==> config.mk <==
export PLATFORM = asap7
export DESIGN_NAME = bin2bcd_seq
export DESIGN_NICKNAME = d
export VERILOG_FILES = /design/src/rtl/bcd_pkg.sv /design/src/rtl/bin2bcd_seq_add3.sv /design/src/rtl/bin2bcd_seq.sv
export SDC_FILE = /design/constraint.sdc
export NUM_CORES = 1
export LEC_CHECK = 0
export BUFFER_PORTS_ARGS = -buffer_cell BUFx2_ASAP7_75t_R
export CORE_ASPECT_RATIO = 1.75
export CORE_MARGIN = 2.5
export CORE_UTILIZATION = 55
export CORNER = TC
export DETAILED_ROUTE_END_ITERATION = 6
export PLACE_DENSITY = 0.78
export SLEW_MARGIN = 15
export SYNTH_ARGS = -nofsm -noshare
export SYNTH_HDL_FRONTEND = slang
export SYNTH_SLANG_ARGS = --single-unit
==> constraint.sdc <==
# times in ps, capacitances in fF
create_clock -name clk -period 278 [get_ports clk]
set_clock_uncertainty 10 [all_clocks]
set_input_delay 55.6 -clock clk [delete_from_list [all_inputs] [get_ports clk]]
set_output_delay 55.6 -clock clk [all_outputs]
set_load 5 [all_outputs]
==> src/rtl/bcd_pkg.sv <==
// Shared types and helpers for the sequential binary-to-BCD converter.
package bcd_pkg;

  localparam int BCD_DIGIT_W = 4;

  typedef enum logic {
    IDLE  = 1'b0,
    SHIFT = 1'b1
  } state_t;

  // Smallest digit count whose decimal range covers every WIDTH-bit value.
  function automatic int min_digits(input int width);
    longint unsigned max_val;
    longint unsigned pow10;
    int              d;
    max_val = (64'd1 << width) - 64'd1;
    pow10   = 64'd1;
    d       = 0;
    while (pow10 <= max_val) begin
      pow10 = pow10 * 64'd10;
      d     = d + 1;
    end
    return d;
  endfunction

endpackage

==> src/rtl/bin2bcd_seq_add3.sv <==
// Double-dabble digit correction: a digit of 5 or more gets +3 so that the
// following left shift carries correctly into the next decimal digit.
module bin2bcd_seq_add3
  import bcd_pkg::*;
(
  input  logic [BCD_DIGIT_W-1:0] i_digit,
  output logic [BCD_DIGIT_W-1:0] o_digit
);

  assign o_digit = (i_digit >= 4'd5) ? i_digit + 4'd3 : i_digit;

endmodule

==> src/rtl/bin2bcd_seq.sv <==
// Sequential binary-to-BCD converter: one add3-then-shift step per clock,
// WIDTH steps per conversion, start/done handshake towards the display path.
module bin2bcd_seq
  import bcd_pkg::*;
#(
  parameter int WIDTH  = 8,
  parameter int DIGITS = 3
) (
  input  logic                          clk,
  input  logic                          reset,
  input  logic                          start,
  input  logic [WIDTH-1:0]              bin,
  output logic                          busy,
  output logic                          done,
  output logic [BCD_DIGIT_W*DIGITS-1:0] bcd
);

  localparam int SCR_W = BCD_DIGIT_W * DIGITS;
  localparam int CNT_W = $clog2(WIDTH + 1);

  // Too few digits would let a nonzero bit fall off the top of scratch.
  if (DIGITS < min_digits(WIDTH)) begin : g_bad_digits
    $error("bin2bcd_seq: DIGITS too small for WIDTH");
  end

  state_t             r_state;
  state_t             w_state_next;
  logic [WIDTH-1:0]   r_bin_sh;
  logic [SCR_W-1:0]   r_scratch;
  logic [SCR_W-1:0]   r_bcd;
  logic [CNT_W-1:0]   r_count;
  logic               r_done;

  logic               w_load;
  logic               w_shift;
  logic               w_finish;
  logic [SCR_W-1:0]   w_corr;
  logic [SCR_W-1:0]   w_scr_shift;
  logic [WIDTH-1:0]   w_bin_shift;

  // One correction cell per digit, plus the per-digit range check at completion.
  for (genvar g = 0; g < DIGITS; g++) begin : g_digit
    bin2bcd_seq_add3 u_add3 (
      .i_digit (r_scratch[BCD_DIGIT_W*g +: BCD_DIGIT_W]),
      .o_digit (w_corr[BCD_DIGIT_W*g +: BCD_DIGIT_W])
    );

    a_digit_le9 : assert property (@(posedge clk) disable iff (reset)
      w_finish |-> (w_scr_shift[BCD_DIGIT_W*g +: BCD_DIGIT_W] <= 4'd9));
  end

  // The bit shifted out of scratch is discarded; it must always be zero.
  a_no_overflow : assert property (@(posedge clk) disable iff (reset)
    w_shift |-> !w_corr[SCR_W-1]);

  // {scratch, bin_sh} shifted left by one after digit correction.
  assign w_scr_shift = {w_corr[SCR_W-2:0], r_bin_sh[WIDTH-1]};
  assign w_bin_shift = {r_bin_sh[WIDTH-2:0], 1'b0};

  // State register.
  always_ff @(posedge clk or posedge reset) begin
    if (reset) begin
      // NOTE: non-blocking so every register updates from pre-edge values.
      r_state <= IDLE;
    end else begin
      r_state <= w_state_next;
    end
  end

  // Next-state and step controls: accept in IDLE, count shifts in SHIFT.
  always_comb begin
    // NOTE: defaults first so no path leaves a signal unassigned (no latch).
    w_state_next = r_state;
    w_load       = 1'b0;
    w_shift      = 1'b0;
    w_finish     = 1'b0;
    case (r_state)
      IDLE: begin
        if (start) begin
          w_load       = 1'b1;
          w_state_next = SHIFT;
        end
      end
      SHIFT: begin
        w_shift = 1'b1;
        if (r_count == CNT_W'(1)) begin
          w_finish     = 1'b1;
          w_state_next = IDLE;
        end
      end
      default: w_state_next = IDLE;
    endcase
  end

  // Datapath: capture operand, shift once per SHIFT cycle, publish on finish.
  always_ff @(posedge clk or posedge reset) begin
    if (reset) begin
      r_bin_sh  <= '0;
      r_scratch <= '0;
      r_count   <= '0;
      r_bcd     <= '0;
      r_done    <= 1'b0;
    end else begin
      r_done <= w_finish;
      if (w_load) begin
        r_bin_sh  <= bin;
        r_scratch <= '0;
        r_count   <= CNT_W'(WIDTH);
      end else if (w_shift) begin
        r_bin_sh  <= w_bin_shift;
        r_scratch <= w_scr_shift;
        r_count   <= r_count - CNT_W'(1);
      end
      if (w_finish) begin
        r_bcd <= w_scr_shift;
      end
    end
  end

  assign busy = (r_state == SHIFT);
  assign done = r_done;
  assign bcd  = r_bcd;

endmodule

==> results by group, run 1 <==
CTS
  – CTS Hold Buffers Added: 0
  – H-Tree Depth: 2
  – CTS Buf Count: 5
  – Post-CTS Setup Inserts: 0
  – Longest Clk Path Bufs: 2
  – Worst-Skew Late Latency: between 50 and 60 ps
  – Clock-pin slew on the worst setup and hold paths: 32 ps
  – Clock sinks: 38
  – Clk root buf: BUFx2
  – CTS tree: built
  – CTS resizes: 1

Detailed routing
  – 1st-pass router iterations: 4
  – Routed WL per cell: 1.430 um
  – DRT iter0 DRCs: 18
  – DR vias/cell: 5.620
  – Vias: ~1,800
  – Post-route DRC: 0
  – Antenna Violating Nets Remaining: 0
  – WL final: 459 um

GRT
  – Largest net degree at the start of global routing: 39
  – Vias in the first global route: ~1,600
  – Overflow after GRT: 0
  – Global Route Usage Sum: 3.831%
  – First-pass GRT wire length: 770 um

Cells and area
  – Inserted Diodes: 0
  – Finished Cell Area: 34.37 um^2
  – Area grow syn2layout: 20.38%
  – FF+latch area: 14.41 um^2
  – Layout cell share with drive strength beyond 1: 31.23%
  – Util after Layout: 69.32%
  – Final #Nets: between 200 and 300
  – # fillers: 259
  – Area taken by multi-input logic gates: 11.88 um^2

Power and ir drop
  – Sw frac: 41.21%
  – Sequential share of power: 37.3%
  – Leakage: 21.09 nW
  – Internal power: 0.5439 mW
  – Worst VDD drop: about 18,000 uV
  – Clk pwr share: 10.6%
  – Logic pwr share: 52.0%
  – NetSw: ~0.38 mW
  – Pwr/cell area: 26,920 nW/um^2

Hold path
  – Worst hold start: bin[0]
  – HP Class: input pin to flip-flop

Timing
  – RSZ-0062 raised after global routing: false
  – Finish-stage setup viols: 0
  – Max-slew violation count: 0
  – Slew at the pin closest to its max-slew limit: 116.6 ps
  – Final hold violation count: 0
  – Final period util: approximately 95%
  – Setup ws final: 15.01 ps
  – Setup TNS: 0 ps
  – Fmax: 3802 MHz
  – Final min period: around 260 ps
  – Slew margin rel.: a little under two thirds

Critical path
  – Cell Chain, Critical Path: INVx2, BUFx2
  – Reg2reg start: r_count[2]$_DFFE_PP0P_
  – CP Launch Type: flip-flop
  – Max stage delay on crit path: 77 ps
  – CP max-delay cell: DFFASRHQNx1
  – CP max FO: 10
  – Crit path kind: flip-flop to output port
  – Crit path arrival time: between 150 and 200 ps
  – Critical Path End Type: output port
  – Critical path startpoint: busy$_DFF_PP0_
  – Critical Path RT: 212 ps

Place
  – Place WS: ~1.6 ps
  – Port bufs: 24
  – RD Place Congestion: 0.4963
  – DP Wirelength: 363.5 um
  – Placed inst area: 33.52 um^2

Synthesis
  – Sequential fraction of the synthesis area: 50.46%
  – Mapped cell area: approximately 29 um^2
  – Distinct cells, synth: 23
  – Syn_area_per_cell: about 0.15 um^2
  – Warnings, synthesis: 1
  – Yosys reg bits: 38
  – Mapped Cells: 186

Die
  – Die height: ~15 um
  – Total die area: 151.8 um^2
  – Die W: between 10 and 15 um
  – Initial core utilization: 57.59%
  – Core area: 49.57 um^2
  – Num rows: 34
  – # IOs: 25

Run
  – Max_cap viols: 0

Run status
  – Outcome: finished clean
-- cell usage in the layout, fill, tap and decap left out --
cell type and count:
BUFx10 1, NAND3x1 1, XOR2x2 1, INVx8 1, INVx1 24, BUFx8 1
BUFx3 7, NAND2x2 1, AND3x1 2, OA21x2 11, DFFASRHQNx1 38, OA211x2 12
NAND2x1 24, OR3x1 9, AO21x1 9, BUFx2 30, XNOR2x2 4, TIEHIx1 38
AND2x2 8, OAI22x1 7, AOI21x1 14, INVx2 1, OR4x2 1, AO32x1 2
OAI21x1 6
-- area by class of cell --
type	count	area share, %
Clock buffer	8	2.376
Inverter	26	3.649
Multi-Input combinational cell	112	34.58
Sequential cell	38	41.92
Tap cell	68	5.770
Tie cell	38	4.837
Timing Repair Buffer	31	6.873
-- synthesized netlist by cell type --
| cell | n | area, um^2 |
|---|---|---|
| INVx8 | 1 | 0.1458 |
| AND3x1 | 2 | 0.1750 |
| OR4x1 | 1 | 0.1021 |
| XNOR2x2 | 4 | 0.6415 |
| AOI21x1 | 14 | 1.633 |
| TIEHIx1 | 1 | 0.04374 |
| NAND2x1 | 24 | 2.100 |
| OA211x2 | 12 | 1.400 |
| NAND2x2 | 1 | 0.1458 |
| OA21x2 | 11 | 1.123 |
| INVx1 | 25 | 1.094 |
| AND2x2 | 8 | 0.6998 |
| BUFx12f | 1 | 0.2624 |
| BUFx2 | 6 | 0.4374 |
| OAI22x1 | 7 | 1.021 |
| AO32x1 | 2 | 0.2333 |
| AO21x1 | 9 | 0.7873 |
| BUFx6f | 2 | 0.2916 |
| OR3x1 | 9 | 0.7873 |
| NAND3x1 | 1 | 0.1604 |
| XOR2x2 | 1 | 0.1604 |
| DFFASRHQNx1 | 38 | 14.41 |
| OAI21x1 | 6 | 0.6998 |
-- worst max-delay path, delay by kind of cell, from the launching register on --
kind,cells,cell delay [ps]
DFF,1,77
buffers and inverters,2,67
-- path summary, 6_finish.rpt --
kind / depth (start not counted) / to / slack (ps)
min in group asynchronous: 3 / r_count[2]$_DFFE_PP0P_ / 23
min: 2 / r_bin_sh[0]$_DFFE_PP0P_ / 20
max reg2reg: 5 / bcd[7]$_DFFE_PP0P_ / 30
max in group asynchronous: 3 / r_bin_sh[6]$_DFFE_PP0P_ / 199
max: 2 / busy / 15
min reg2reg: 1 / r_bin_sh[6]$_DFFE_PP0P_ / 44
-- kinds of logic after synthesis --
logic type,count (synthesis),share of synthesized area (%)
compound gates,61,24.16
xor+xnor,5,2.809
buf+inv,35,7.814
flops,38,50.46
other cells,1,0.1532
simple gates,46,14.61
-- sequential cells by signal, indices dropped and copies added (netlist names) --
signal,cells
done,1
r_count,4
r_bin_sh,8
r_scratch,12
busy,1
bcd,12
-- layer usage --
layer	vias up	routed length, um	GRT usage [%]	share of wire, %
M3	78	241	8.077	53
M7	-	0	0	0
M2	997	161	7.575	35
M4	16	44	1.654	9.6
M6	0	0	0	0
M5	0	12	1.254	2.6
M1	713	-	-	-
-- power groups by stage --
stage                     Combinational (mW)  Clock [mW]  Sequential [mW]
after floorplan                        0.423           0            0.341
after global placement                 0.481           0            0.351
after detailed placement               0.484           0            0.351
after CTS                              0.486      0.0992            0.346
after global routing                   0.506       0.104            0.352
final                                  0.481      0.0985            0.346
-- per-stage QoR --
stage,power (mW),instances,hold slack (ps)
final,0.9252,321,20.22
after global routing,0.9613,321,17.15
after floorplan,0.7646,223,44.12
after detailed placement,0.8355,313,45.89
after CTS,0.9308,321,19.09
after global placement,0.8313,313,44.86
Power figures use the tool's default switching activity.
==> run 2: changes to the inputs <==
==> constraint.sdc (replaced) <==
# times in ps, capacitances in fF
create_clock -name clk -period 290 [get_ports clk]
set_clock_uncertainty 10 [all_clocks]
set_input_delay 58 -clock clk [delete_from_list [all_inputs] [get_ports clk]]
set_output_delay 58 -clock clk [all_outputs]
set_load 5 [all_outputs]
==> results by group, run 2 (synthesized netlist as in run 1, its figures left out) <==
Hold path
  – HP Class: input pin to flip-flop
  – Worst hold start: bin[0]

Cells and area
  – Area grow syn2layout: 20.63%
  – Final #Nets: 263
  – Layout cell share with drive strength beyond 1: 31.23%
  – Post-layout instance count excluding filler cells: 321
  – Inserted Diodes: 0
  – Finished Cell Area: 34.44 um^2
  – Most frequent cells in the layout: 38 x DFFASRHQNx1, 38 x TIEHIx1, 29 x BUFx2

CTS
  – Clock sinks: 38
  – Worst-Skew Late Latency: 52 ps
  – H-Tree Depth: 2
  – CTS Buf Count: 5
  – Clk root buf: BUFx2
  – Clock-pin slew on the worst setup and hold paths: 34 ps
  – Longest Clk Path Bufs: 2
  – CTS Hold Buffers Added: 0
  – CTS tree: built

Critical path
  – Reg2reg start: r_count[2]$_DFFE_PP0P_
  – Number of buffers and inverters on the critical path: 2
  – Cell Chain, Critical Path: INVx2, BUFx2
  – Crit path arrival time: 199 ps
  – Crit path kind: flip-flop to output port
  – CP Launch Type: flip-flop
  – Critical Path End Type: output port
  – CP top delay family: flip-flops
  – Critical Path RT: between 200 and 250 ps
  – Max stage delay on crit path: 78 ps
  – CP max FO: 11
  – CP max-delay cell: DFFASRHQNx1
  – Critical path startpoint: busy$_DFF_PP0_

Run status
  – Outcome: finished clean

Timing
  – Slew margin rel.: 63.41%
  – Final period util: 92.13%
  – Fmax: 3743 MHz
  – Max-slew violation count: 0
  – RSZ-0062 raised after global routing: false
  – Final hold violation count: 0
  – Slew at the pin closest to its max-slew limit: 117.1 ps
  – Setup TNS: 0 ps
  – Finish-stage setup viols: 0
  – Min Hold Slack: 20.69 ps
  – Final min period: 267.2 ps
  – Setup ws final: 22.81 ps

GRT
  – Largest net degree at the start of global routing: 39
  – First-pass GRT wire length: 792 um
  – Vias in the first global route: between 1,500 and 2,000
  – Grt peak-use layer: M3
  – M4 Use GR: 1.523%
  – Grt M3 use: 8.587%
  – M2 Usage GRT: 7.580%
  – Global Route Usage Sum: under 10%
  – Overflow after GRT: 0

Power and ir drop
  – Leakage: 21.19 nW
  – Pwr/cell area: 25,970 nW/um^2
  – Worst VDD drop: 9961 uV

Place
  – Port bufs: 24
  – DP Wirelength: 376.9 um
  – Place WS: 13.00 ps
  – RD Place Congestion: 0.4776
  – Placed inst area: 33.52 um^2
  – Placed cells: between 300 and 400

Detailed routing
  – DRT iter0 DRCs: 53
  – Routed WL per cell: ~1.5 um
  – WL final: 479 um
  – Antenna Violating Nets Remaining: 0
  – DR vias/cell: between 5 and 6
  – Post-route DRC: 0
  – Vias: 1,855
  – 1st-pass router iterations: 3

Die
  – Die height: 14.53 um
  – Total die area: about 150 um^2
  – Initial core utilization: 57.59%
  – Die W: 10.45 um
  – Core area: a little under 50 um^2
  – Num rows: 34
  – # IOs: 25

Run
  – Max_cap viols: 0
run 2: cell types whose count changed in the layout (fill, tap and decap cells not counted):
cell,before,now
BUFx8,1,3
BUFx10,1,0
BUFx2,30,29
run 2: final cells by class:
class	instances	area, um^2
clock buffers	8	0.8894
fillers	282	15.13
inverters	26	1.254
multi-input cells	112	11.88
flip-flops and latches	38	14.41
well taps	68	1.983
tie cells	38	1.662
repair buffers	31	2.362
run 2: per-stage QoR:
step	util [%]	power, mW
3_3_place_gp	67.62	0.7957
3_5_place_dp	67.62	0.8022
6_report	69.47	0.8943
2_1_floorplan	-	0.7329
4_1_cts	69.41	0.8989
5_1_grt	69.47	0.9292
run 2: where the power goes:
group / total [mW] / switching (mW) / leakage, nW / internal (mW)
clock: 0.101 / 0.0493 / 1.06 / 0.0520
combinational: 0.461 / 0.246 / 13.6 / 0.215
sequential: 0.332 / 0.0720 / 6.56 / 0.259
total: 0.894 / 0.368 / 21.2 / 0.527
run 2: path summary, 6_finish.rpt:
kind / endpoint / slack, ps / cells after the start
worst max register to register: bcd[3]$_DFFE_PP0P_ / 40 / 5
worst max-delay path: busy / 23 / 2
max in group asynchronous: r_scratch[5]$_DFFE_PP0P_ / 208 / 3
min in group asynchronous: r_count[2]$_DFFE_PP0P_ / 25 / 3
worst min-delay path: r_bin_sh[0]$_DFFE_PP0P_ / 21 / 2
worst min register to register: r_bin_sh[3]$_DFFE_PP0P_ / 43 / 1
run 2: what timing repair did:
action | in CTS | in global routing
setup endpoints to repair | 0 | 2
setup buffers | 0 | 0
gates resized for setup | 0 | 2
run 2: per-layer routing:
metal,part of all wire [%],vias to the layer above,wire [um]
M1,-,713,-
M2,36,1056,174
M3,54,70,257
M4,6.9,16,33
M5,2.9,0,14
M6,0,0,0
M7,0,-,0
run 2: worst register-to-register path: stages (launching register included):
cell and delay (ps):
DFFASRHQNx1 79, NAND2x1 18, OR4x2 40, INVx8 25, OA211x2 46, AOI21x1 13
==> run 3: changes to the inputs <==
--- a/config.mk
+++ b/config.mk
@@ -10,6 +10,7 @@
 export CORE_MARGIN = 2.5
 export CORE_UTILIZATION = 55
 export CORNER = TC
+export CTS_CLUSTER_DIAMETER = 50
 export DETAILED_ROUTE_END_ITERATION = 6
 export PLACE_DENSITY = 0.78
 export SLEW_MARGIN = 15
==> constraint.sdc (replaced) <==
# times in ps, capacitances in fF
create_clock -name clk -period 260 [get_ports clk]
set_clock_uncertainty 10 [all_clocks]
set_input_delay 52 -clock clk [delete_from_list [all_inputs] [get_ports clk]]
set_output_delay 52 -clock clk [all_outputs]
set_load 5 [all_outputs]
==> results by group, run 3 (synthesized netlist as in run 1, its figures left out) <==
Run status
  – Outcome: finished clean

Cells and area
  – Area taken by multi-input logic gates: roughly 12 um^2
  – # fillers: 289
  – Most frequent cells in the layout: 38 x DFFASRHQNx1, 38 x TIEHIx1, 30 x BUFx2
  – Inserted Diodes: 0
  – Final #Nets: 268
  – FF+latch area: between 10 and 15 um^2
  – Finished Cell Area: 34.79 um^2
  – Area grow syn2layout: 21.86%
  – Layout cell share with drive strength beyond 1: 32.17%

Timing
  – Finish-stage setup viols: 0
  – Final min period: 245.4 ps
  – Slew at the pin closest to its max-slew limit: around 120 ps
  – Final period util: a little over nine tenths
  – Setup TNS: 0 ps
  – Slew margin rel.: 61.86%
  – Final hold violation count: 0
  – Fmax: just over 4000 MHz
  – Max-slew violation count: 0
  – RSZ-0062 raised after global routing: false

Critical path
  – CP Launch Type: flip-flop
  – Critical Path End Type: flip-flop
  – CP max FO: 18
  – Critical Path RT: around 280 ps
  – Most used cell, CP: BUFx3
  – CP max-delay cell: DFFASRHQNx1
  – Crit path arrival time: 269 ps
  – Cell Chain, Critical Path: BUFx3, OR4x1, BUFx3, INVx8, OA211x2, AOI21x1
  – Max stage delay on crit path: 68 ps
  – Crit path kind: flip-flop to flip-flop

Die
  – Core area: 49.57 um^2
  – Die W: 10.45 um
  – Die height: 14.53 um
  – Initial core utilization: 57.59%
  – # IOs: 25
  – Total die area: 151.8 um^2
  – Num rows: 34

Place
  – RD Place Congestion: 0.4956
  – DP Wirelength: 380.4 um
  – Port bufs: 24
  – Placed inst area: about 34 um^2

Detailed routing
  – DR vias/cell: 5.564
  – WL M4: 37 um
  – DRT M2 WL: 172 um
  – WL final: ~500 um
  – Antenna Violating Nets Remaining: 0
  – DRT iter0 DRCs: 57
  – Post-route DRC: 0
  – Vias: around 1,800
  – 1st-pass router iterations: 4
  – DR WL M3: 264 um
  – Routed WL per cell: 1.497 um

CTS
  – CTS Hold Buffers Added: 0
  – H-Tree Depth: 2
  – Longest Clk Path Bufs: 2
  – CTS Buf Count: 5
  – Clock sinks: 38
  – CTS tree: built
  – Worst-Skew Late Latency: 52 ps
  – Clk root buf: BUFx2
  – Clock-pin slew on the worst setup and hold paths: 33 ps

Power and ir drop
  – Worst VDD drop: 10,240 uV
  – Pwr/cell area: slightly below 30,000 nW/um^2
  – Leakage: 21.80 nW

GRT
  – Vias in the first global route: 1,702
  – First-pass GRT wire length: 792 um
  – Global Route Usage Sum: ~4.0%
  – Overflow after GRT: 0
  – Largest net degree at the start of global routing: 39

Hold path
  – HP Class: input pin to flip-flop

Run
  – Max_cap viols: 0
[run 3: cell types whose count changed in the layout (fill, tap and decap cells not counted), sizes merged]
cell  previous run  this run
BUF             39        44
[run 3: repair_timing]
item	CTS	global route
endpoints found under the setup margin	1	1
pin swaps	0	0
gates cloned	0	0
gates resized for setup	1	0
setup buffers	0	1
[run 3: critical path: cells and delay by family, from the launching register on]
| kind | cells | cell delay [ps] |
|---|---|---|
| AND/OR/NAND/NOR | 1 | 16 |
| buffers and inverters | 3 | 74 |
| flip-flops | 1 | 68 |
| AO/OA/AOI/OAI | 2 | 56 |
[run 3: per-stage QoR]
step | worst slack (ps) | utilization [%] | cells | hold slack [ps] | total power, mW
final | 14.57 | 70.18 | 326 | 15.23 | 1.006
after detailed placement | 19.04 | 68.32 | 317 | 46.65 | 0.9058
after CTS | 2.917 | 70.00 | 325 | 13.93 | 1.009
after global routing | 4.478 | 70.18 | 326 | 11.52 | 1.046
after global placement | 23.54 | 68.32 | 317 | 46.03 | 0.8991
after floorplan | 26.79 | - | 223 | 44.12 | 0.8175
[run 3: layout make-up]
type                       instances  share of cell area (%)
sequential                        38                   41.41
multi-input combinational        112                   34.12
timing repair buffer              36                   8.047
tap                               68                   5.700
tie                               38                   4.778
inverter                          26                   3.604
clock buffer                       8                   2.347
[run 3: worst paths after layout]
path                            slack, ps               startpoint  depth (start not counted)                      end
max in group asynchronous             183                    reset                          3       bcd[7]$_DFFE_PP0P_
worst min register to register         45  r_bin_sh[5]$_DFFE_PP0P_                          1  r_bin_sh[6]$_DFFE_PP0P_
worst min-delay path                   15                   bin[0]                          2  r_bin_sh[0]$_DFFE_PP0P_
min in group asynchronous              17                    reset                          3   r_count[1]$_DFFE_PP0P_
worst max register to register         15           busy$_DFF_PP0_                          6       bcd[3]$_DFFE_PP0P_
worst max-delay path                   15           busy$_DFF_PP0_                          6       bcd[3]$_DFFE_PP0P_
[run 3: per-layer routing]
layer | track usage, % | share of wire, % | up-vias
M1 | - | - | 723
M2 | 7.674 | 35 | 1000
M3 | 8.567 | 54 | 77
M4 | 1.575 | 7.6 | 14
M5 | 1.280 | 2.7 | 0
M6 | 0 | 0 | 0
M7 | 0 | 0 | -
[run 3: report_power, final]
part           internal (mW)  switching [mW]
combinational          0.251           0.283
clock                 0.0522          0.0541
sequential             0.289          0.0758
total                  0.593           0.413
